**config.mk**
```make
export PLATFORM = asap7
export DESIGN_NAME = muldiv_sequencer
export DESIGN_NICKNAME = d
export VERILOG_FILES = /design/src/rtl/muldiv_sequencer.sv
export SDC_FILE = /design/constraint.sdc
export NUM_CORES = 2
export LEC_CHECK = 0
export ABC_AREA = 1
export ABC_CLOCK_PERIOD_IN_PS = 1220
export BUFFER_PORTS_ARGS = -buffer_cell BUFx3_ASAP7_75t_R
export CORE_AREA = 1 1 56.8 34.7
export CORNER = BC
export CTS_CLUSTER_SIZE = 25
export DETAILED_ROUTE_END_ITERATION = 6
export DIE_AREA = 0 0 57.8 35.7
export HOLD_SLACK_MARGIN = 8.0
export SYNTH_ARGS = -nofsm -noshare
export SYNTH_HDL_FRONTEND = slang
export SYNTH_SLANG_ARGS = --single-unit
export TNS_END_PERCENT = 5
```
**constraint.sdc**
```tcl
# times in ps, capacitances in fF
create_clock -name i_clk -period 1220 [get_ports i_clk]
set_input_delay 61 -clock i_clk [delete_from_list [all_inputs] [get_ports i_clk]]
set_output_delay 61 -clock i_clk [all_outputs]
set_load 1 [all_outputs]
```
**src/rtl/muldiv_sequencer.sv**
```systemverilog
// muldiv_sequencer: multi-cycle RV32M execute unit with its own sequencing FSM.
// Accepts one MUL/DIV-class op, stalls the pipeline while it runs and reports the
// result with a single-cycle done pulse.
// Ports:
//   i_clk, i_reset      clock (rising edge), asynchronous active-high reset
//   i_start, i_flush    op request from ID/EX, kill of the in-flight op
//   i_funct3            RV32M operation select
//   i_rs1_data/i_rs2_data operands a and b
//   i_rd_in             destination register of the op
//   o_stall             pipeline freeze request (combinational)
//   o_done              one-cycle completion pulse (registered)
//   o_result, o_rd_out  result and destination, held until the next done
module muldiv_sequencer #(
  parameter int unsigned XLEN       = 32,
  parameter int unsigned MUL_STAGES = 1
) (
  input  logic            i_clk,
  input  logic            i_reset,
  input  logic            i_start,
  input  logic            i_flush,
  input  logic [2:0]      i_funct3,
  input  logic [XLEN-1:0] i_rs1_data,
  input  logic [XLEN-1:0] i_rs2_data,
  input  logic [4:0]      i_rd_in,
  output logic            o_stall,
  output logic            o_done,
  output logic [XLEN-1:0] o_result,
  output logic [4:0]      o_rd_out
);

  localparam int unsigned CW = (MUL_STAGES > XLEN) ? $clog2(MUL_STAGES) : $clog2(XLEN);
  localparam logic [XLEN-1:0] MIN_INT = {1'b1, {(XLEN-1){1'b0}}};

  typedef enum logic [2:0] {ST_IDLE, ST_MUL, ST_DIV, ST_FIX, ST_DONE} state_t;

  state_t          r_state, w_next;
  logic [CW-1:0]   r_cnt;
  logic [XLEN-1:0] r_a;        // multiplicand, or dividend shifting into quotient
  logic [XLEN-1:0] r_b;        // multiplier, or divisor magnitude
  logic [XLEN-1:0] r_rem;      // partial remainder
  logic [1:0]      r_funct;    // low funct3 bits select variant within mul/div
  logic            r_neg_q;
  logic            r_neg_r;
  logic [4:0]      r_rd;
  logic            r_done;
  logic [XLEN-1:0] r_result;
  logic [4:0]      r_rd_out;

  // Acceptance and operand preprocessing
  logic            w_idle_like, w_accept, w_is_div, w_div_signed;
  logic            w_a_neg, w_b_neg, w_div_zero, w_div_ovf, w_special;
  logic [XLEN-1:0] w_a_abs, w_b_abs, w_special_res;

  assign w_idle_like  = (r_state == ST_IDLE) || (r_state == ST_DONE);
  assign w_accept     = w_idle_like & i_start & ~i_flush;
  assign w_is_div     = i_funct3[2];
  assign w_div_signed = ~i_funct3[0];
  assign w_a_neg      = w_div_signed & i_rs1_data[XLEN-1];
  assign w_b_neg      = w_div_signed & i_rs2_data[XLEN-1];
  assign w_a_abs      = w_a_neg ? -i_rs1_data : i_rs1_data;
  assign w_b_abs      = w_b_neg ? -i_rs2_data : i_rs2_data;
  assign w_div_zero   = (i_rs2_data == '0);
  assign w_div_ovf    = w_div_signed & (i_rs1_data == MIN_INT) & (i_rs2_data == '1);
  assign w_special    = w_div_zero | w_div_ovf;

  // Special divides resolve in the accepting cycle; funct3[1] selects remainder
  always_comb begin
    w_special_res = '0;
    if (w_div_zero) w_special_res = i_funct3[1] ? i_rs1_data : '1;
    else            w_special_res = i_funct3[1] ? '0 : MIN_INT;
  end

  // Multiply: 64-bit product of sign/zero-extended operands (MULHU unsigned a, MULHSU/MULHU unsigned b)
  logic            w_mul_sa, w_mul_sb;
  logic [2*XLEN-1:0] w_prod;
  logic [XLEN-1:0] w_mul_res;

  assign w_mul_sa  = (r_funct != 2'b11) & r_a[XLEN-1];
  assign w_mul_sb  = ~r_funct[1] & r_b[XLEN-1];
  assign w_prod    = {{XLEN{w_mul_sa}}, r_a} * {{XLEN{w_mul_sb}}, r_b};
  assign w_mul_res = (r_funct == 2'b00) ? w_prod[XLEN-1:0] : w_prod[2*XLEN-1:XLEN];

  // Restoring divide step: shift in next dividend bit, subtract divisor if it fits
  logic [XLEN:0]   w_shift, w_diff;
  logic            w_ge;

  assign w_shift = {r_rem, r_a[XLEN-1]};
  assign w_diff  = w_shift - {1'b0, r_b};
  assign w_ge    = ~w_diff[XLEN];

  // Sign correction applied while in FIX
  logic [XLEN-1:0] w_fix_res;
  assign w_fix_res = r_funct[1] ? (r_neg_r ? -r_rem : r_rem)
                                : (r_neg_q ? -r_a   : r_a);

  // State register
  always_ff @(posedge i_clk or posedge i_reset) begin
    if (i_reset) r_state <= ST_IDLE;
    else         r_state <= w_next;
  end

  // Next-state logic; flush wins over everything
  always_comb begin
    w_next = r_state;
    if (i_flush) begin
      w_next = ST_IDLE;
    end else begin
      case (r_state)
        ST_IDLE, ST_DONE: begin
          if (i_start) begin
            if (!w_is_div)      w_next = ST_MUL;
            else if (w_special) w_next = ST_DONE;
            else                w_next = ST_DIV;
          end else begin
            w_next = ST_IDLE;
          end
        end
        ST_MUL:  if (r_cnt == CW'(MUL_STAGES - 1)) w_next = ST_DONE;
        ST_DIV:  if (r_cnt == CW'(XLEN - 1))       w_next = ST_FIX;
        ST_FIX:  w_next = ST_DONE;
        default: w_next = ST_IDLE;
      endcase
    end
  end

  // Result source depends on which state leads into DONE
  logic [XLEN-1:0] w_res_next;
  logic [4:0]      w_rd_next;
  always_comb begin
    w_res_next = w_special_res;
    case (r_state)
      ST_MUL:  w_res_next = w_mul_res;
      ST_FIX:  w_res_next = w_fix_res;
      default: w_res_next = w_special_res;
    endcase
    w_rd_next = w_accept ? i_rd_in : r_rd;
  end

  // Datapath registers
  always_ff @(posedge i_clk or posedge i_reset) begin
    if (i_reset) begin
      r_cnt    <= '0;
      r_a      <= '0;
      r_b      <= '0;
      r_rem    <= '0;
      r_funct  <= '0;
      r_neg_q  <= 1'b0;
      r_neg_r  <= 1'b0;
      r_rd     <= '0;
      r_done   <= 1'b0;
      r_result <= '0;
      r_rd_out <= '0;
    end else begin
      if (w_accept) begin
        r_cnt   <= '0;
        r_funct <= i_funct3[1:0];
        r_rd    <= i_rd_in;
        r_rem   <= '0;
        r_neg_q <= w_a_neg ^ w_b_neg;
        r_neg_r <= w_a_neg;
        r_a     <= w_is_div ? w_a_abs : i_rs1_data;
        r_b     <= w_is_div ? w_b_abs : i_rs2_data;
      end else if (r_state == ST_MUL) begin
        r_cnt <= r_cnt + CW'(1);
      end else if (r_state == ST_DIV) begin
        r_cnt <= r_cnt + CW'(1);
        r_rem <= w_ge ? w_diff[XLEN-1:0] : w_shift[XLEN-1:0];
        r_a   <= {r_a[XLEN-2:0], w_ge};
      end else begin
        r_cnt <= '0;
      end

      r_done <= (w_next == ST_DONE);
      if (w_next == ST_DONE) begin
        r_result <= w_res_next;
        r_rd_out <= w_rd_next;
      end
    end
  end

  // Stall covers the accepting cycle and every busy state; dropped while in reset
  assign o_stall  = ~i_reset & (w_accept | (r_state == ST_MUL) |
                                (r_state == ST_DIV) | (r_state == ST_FIX));
  assign o_done   = r_done;
  assign o_result = r_result;
  assign o_rd_out = r_rd_out;

endmodule

```
Word level (Yosys, flattened, before mapping)
Cells that the tools add are included.

storage, ports and cells
  register bits after elaboration = 151
  input port bits = 76
  logic and storage cells = 86

cells by class
  $add $sub $neg = 6
  multiply operators = 1
  equality and inequality tests = 10
  mux-type cells = 30
  bitwise operators = 19
  reduce and logical (&&, ||, !) cells = 8

operators by type and width
  operator                                       number
  2-to-1 mux 32 bit                              18
  negator 32 bit                                 4
  == test 32 bit, second input constant          2
  multiplier 33 x 33 -> 64 bit                   1
  one-hot mux 32 bit (2 select lines)            1
  subtractor 33 x 32 -> 33 bit                   1
  zero test 32 bit                               1
  2-to-1 mux 5 bit                               4
  2-to-1 mux 3 bit                               6
  one-hot mux 3 bit (4 select lines)             1
  bitwise AND 1 bit                              9
  == test 3 x 2 -> 1 bit, second input constant  2
  == test 3 bit, second input constant           2
  adder 5 x 1 -> 5 bit, second input constant    1
  == test 5 bit, second input constant           1
  zero test 5 bit                                1
  NOT 1 bit                                      5
  != test 2 bit, second input constant           2
  bitwise OR 1 bit                               4
  == test 3 x 1 -> 1 bit, second input constant  1
  zero test 3 bit                                1
  zero test 2 bit                                1
  AND reduction 2 bit                            1
  nonzero test 2 bit                             1
  3 further kinds                                3

Logic depth before layout (Yosys ltp)
  depth after elaboration = 10
  mapped depth = 35

Worst setup path after synthesis
OpenSTA, ideal clock, no wires.

  kind = reg2reg
  from = reg r_a[31]
  to = reg r_result[31], in the netlist o_result[31]
  setup time = 15.1 ps
  arrival time = 789.1 ps
  data required time = 1204.9 ps
  setup slack = 415.8 ps
  stages on the path, launching flop included = 30
  period minus slack after synthesis = 804.2 ps
  cell sequence = DFFASRHQNx1 -> BUFx2 -> BUFx2 -> BUFx2 -> BUFx2 -> NOR2x1 -> AND2x2 -> XNOR2x2 -> NAND2x1 -> AND3x1 -> INVx1 -> FAx1 -> INVx1 -> FAx1 -> INVx1 -> FAx1 -> FAx1 -> FAx1 -> FAx1 -> FAx1 -> XNOR2x2 -> AND2x2 -> AND2x2 -> NAND2x1 -> OA211x2 -> OAI21x1 -> AOI21x1 -> XOR2x1 -> AO21x1 -> AOI21x1

between the ends
  longest elaborated chain between the ends = 4

ends and longest elaborated chain
  what                                                               RTL line  text
  from (decl)                                                        38        logic [XLEN-1:0] r_a;
  from (signal assigned)                                             161       r_a <= w_is_div ? w_a_abs : i_rs1_data;
  from (signal assigned)                                             168       r_a <= {r_a[XLEN-2:0], w_ge};
  bitwise AND 1 bit or negator 32 bit (tied branches)                78, 94
  multiplier 33 x 33 -> 64 bit or 2-to-1 mux 32 bit (tied branches)  80, 94
  2-to-1 mux 32 bit (on tied branches)                               81, 93
  one-hot mux 32 bit (2 select lines) *                              131       case (r_state)
  to (signal assigned)                                               175       r_result <= w_res_next;
  to (decl)                                                          46        logic [XLEN-1:0] r_result;

Mark *: on every way between the ends. The rest lies on a longest branch, timed or not.
A chain may end at the register's enable or synchronous reset.

Worst setup path in the final report
  from = reg r_funct[0]
  to = reg r_result[25], in the netlist o_result[25]

between the ends
  longest elaborated chain between the ends = 5

ends and longest elaborated chain
  what                                   RTL line  text
  from (decl)                            41        logic [1:0] r_funct;
  from (signal assigned)                 156       r_funct <= i_funct3[1:0];
  != test 2 bit                          78        assign w_mul_sa = (r_funct != 2'b11) & r_a[XLEN-1];
  bitwise AND 1 bit                      78
  multiplier 33 x 33 -> 64 bit           80        assign w_prod = {{XLEN{w_mul_sa}}, r_a} * {{XLEN{w_mul_sb}}, r_b};
  2-to-1 mux 32 bit *                    81        assign w_mul_res = (r_funct == 2'b00) ? w_prod[XLEN-1:0] : w_prod[2*XLEN-1:XLEN];
  one-hot mux 32 bit (2 select lines) *  131

Marked as above.

==> results.sh <==
export IMPL_outcome="finished, final reports clean"
export IMPL_worst_path_max_delay_cell="FAx1_ASAP7_75t_R"
export IMPL_yosys_area_share_adder_pct=28.4
export IMPL_required_ps=1272
export IMPL_cts_buffer_depth=3
export IMPL_max_slew_margin_rel_pct=13.1
export IMPL_drt_pre_antenna_iters=5
export IMPL_max_cap_violations=0
export IMPL_crit_reg2reg_capture="o_result[25]"
export IMPL_cts_sink_count=150
export IMPL_worst_path_most_repeated_cell="INVx1_ASAP7_75t_R"
export IMPL_clk_root_buffer_cell="BUFx16f_ASAP7_75t_R"
export IMPL_ys_seq_area_share_pct=7.65
export IMPL_design_core_area_sq_um=1870
export IMPL_number_of_setup_violations_in_the_final_report=0
export IMPL_cts_htree_levels=4
export IMPL_detailroute_via_count=58062
export IMPL_grt_setup_unrepaired="false"
export IMPL_worst_pin_slew_ps=278
export IMPL_synth_largest_area_cell="FAx1_ASAP7_75t_R"
export IMPL_place_hpwl_mm=19.4
export IMPL_cp_data_arrival_time_ps=964
export IMPL_antenna_cells=0
export IMPL_synth_simple_area_share_pct=24.1
export IMPL_clkSlewWorstSetupHoldPaths_ps=11
export IMPL_finalCriticalPeriod_ps=912
export IMPL_die_h_um=35.7
export IMPL_fin_hold_ws_ps=18.6
export IMPL_buffer_ports_inserted=114
export IMPL_max_freq_mhz=1100
export IMPL_synth_most_common_cell="INVx1_ASAP7_75t_R"
export IMPL_r2r_slack_ps=308
export IMPL_combinational_family_with_the_most_area_after_synthesis="adder cells"
export IMPL_holdCritStartpoint="i_rd_in[0]"
export IMPL_primary_flip_flop_cell_chosen_by_synthesis_mapping="DFFASRHQNx1_ASAP7_75t_R"
export IMPL_reg2reg_from="r_funct[0]"
export IMPL_timing_final_crit_share_pct=74.7
export IMPL_die_area_sq_um=2060
export IMPL_vias_per_cell=7.75
export IMPL_initialDrtViolationCount=1624
export IMPL_crit_fanout=36
export IMPL_clock_tree_from_tritoncts="built"
export IMPL_route_detailed_drc=0
export IMPL_detail_route_wl_per_cell_um=3.20
export IMPL_synth_yosys_warnings=1
export IMPL_clock_latency_ps=68
export IMPL_synth_compound_area_share_pct=12.9
export IMPL_timing_hold_worst_class="input port to flip-flop"
export IMPL_post_synth_instance_area_sq_um=743
export IMPL_avgSynthCellArea_sq_um=0.105
export IMPL_largest_net_degree_at_the_start_of_global_routing=79
export IMPL_synth_top_cells_by_count="2100 x INVx1_ASAP7_75t_R, 1255 x NOR2x1_ASAP7_75t_R, 1022 x FAx1_ASAP7_75t_R, 427 x XOR2x2_ASAP7_75t_R, 401 x AO21x1_ASAP7_75t_R"
export IMPL_clock_skew_ps=7.53
export IMPL_postSynthCellCount=7086
export IMPL_holdPathStages=3
export IMPL_place_congestion=0.673
export IMPL_postSynth_asyncResetShare_pct=100
export IMPL_synth_top_cell_area_share_pct=28.1
export IMPL_timing_reg2reg_worst_path_depth=29
export IMPL_timing_final_hold_violations=0
export IMPL_total_clock_buffers_created_by_cts=25
export IMPL_top_post_synthesis_cells_by_area="FAx1_ASAP7_75t_R 28%, NOR2x1_ASAP7_75t_R 15%, INVx1_ASAP7_75t_R 12%"
export IMPL_synthXorXnorAreaFrac_pct=10.9
export IMPL_die_w_um=57.8
export IMPL_grt_pass1_vias=52004
export IMPL_critPathLaunchType="flip-flop"
export IMPL_antenna_left=0
export IMPL_number_of_primary_i_o_pins=115
export IMPL_timing_setup_tns_ps=0
export IMPL_grt_use_total_pct=13.9
export IMPL_grt_overflow=0
export IMPL_routed_wirelength_mm=23.9
export IMPL_initial_core_util_pct=39.8
export IMPL_layout_nets=8208
export IMPL_whs_endpoint="r_rd[0]"
export IMPL_global_route_wire_length_before_repair_mm=34.1
export IMPL_ys_ff_latch=150
export IMPL_synth_cell_types=41
export IMPL_floorplan_rows=124
export IMPL_critical_setup_path_kind="flip-flop to flip-flop"
export IMPL_slowest_delay_ps=75
export IMPL_number_of_max_slew_violations_in_the_final_report=0
export IMPL_layout_area_overhead_vs_synth_pct=2.73
export IMPL_critical_path_endpoint_type="flip-flop"
export IMPL_cts_repair_resize_count=0
export IMPL_layout_drive_gt1_share_pct=17.0
## sequential cells by signal, indices dropped and copies added (netlist names), 2 cells and up
| name | flops |
|---|---|
| o_rd_out | 5 |
| o_result | 32 |
| r_a | 32 |
| r_b | 32 |
| r_cnt | 5 |
| r_funct | 2 |
| r_rd | 5 |
| r_rem | 32 |
| r_state | 2 |
## metal layers
metal	GRT usage (%)	routed length, um	up-vias	part of all wire (%)
M5	0.843	264	61	1.1
M4	12.1	6050	472	25
M2	33.6	8150	32898	34
M1	-	-	18119	-
M7	0	0	-	0
M6	0.514	127	0	0.53
M3	22.2	9350	6512	39
## repair_timing
item	in CTS	in global routing
hold endpoints to repair	6	0
setup buffers	0	0
hold buffers	7	0
## placed cells by master (no fill, tap or decap), drive strengths merged, types with 16 or more instances in the layout
| cell | netlist | routed |
|---|---|---|
| BUF | 364 | 243 |
| FA | 1022 | 1022 |
| AO22 | 26 | 26 |
| OA21 | 86 | 86 |
| XNOR2 | 73 | 73 |
| AND3 | 152 | 152 |
| OAI22 | 27 | 27 |
| AOI21 | 93 | 93 |
| XOR2 | 431 | 431 |
| AO21 | 404 | 404 |
| TIEHI | 1 | 150 |
| OR3 | 25 | 25 |
| AO32 | 60 | 60 |
| AOI22 | 19 | 19 |
| INV | 2105 | 2107 |
| AND2 | 309 | 309 |
| OR2 | 16 | 16 |
| NAND2 | 220 | 220 |
| OAI21 | 125 | 125 |
| OA211 | 20 | 20 |
| NOR2 | 1258 | 1258 |
| DFFASRHQN | 150 | 150 |
| MAJ | 17 | 17 |
| AO221 | 22 | 22 |
## worst max-delay path: cells and delay by family, from the launching register on
| kind | cells | cell delay (ps) |
|---|---|---|
| AOI/OAI and AO/OA | 8 | 135 |
| and+or+nand+nor | 8 | 153 |
| adders and majority gates | 4 | 209 |
| xor gates and xnor gates | 4 | 174 |
| buffers and inverters | 5 | 141 |
| DFF | 1 | 52 |
## through the flow
step	area, sq um	util [%]	std cells	worst slack, ps
floorplan	749	-	7235	416
global placement	752	40.3	7449	345
detailed placement	752	40.3	7449	336
CTS	763	40.9	7489	337
global route	763	40.9	7490	290
finish	763	40.9	7490	308
## how the worst max path moves through the flow
| stage | startpoint | endpoint | cells past startpoint |
|---|---|---|---|
| 6_report | r_funct[0] | o_result[25] | 29 |
| 5_1_grt | r_funct[0] | o_result[25] | 29 |
| 3_5_place_dp | r_funct[0] | o_result[25] | 29 |
| 2_1_floorplan | r_a[31] | o_result[31] | 29 |
| 4_1_cts | r_funct[0] | o_result[25] | 29 |
| 3_3_place_gp | r_funct[0] | o_result[25] | 29 |
## logic make-up after synthesis
family                     after synthesis
AOI/OAI and AO/OA                      903
adders and majority gates             1039
xor gates and xnor gates               504
buffers and inverters                 2469
other                                    1
and+or+nand+nor                       2020
DFF                                    150
## layout make-up
type / instances / area, sq um
fillers: 9676 / 1100
clock inverters: 2 / 0.175
tie cells: 150 / 6.56
well taps: 374 / 10.9
clock buffers: 31 / 9.96
repair buffers: 212 / 19.8
inverters: 2105 / 92.2
flip-flops and latches: 150 / 56.9
multi-input cells: 4466 / 567
Power is not shown: default switching activity piles up to over one toggle a cycle in this logic, so the estimate is an artifact.
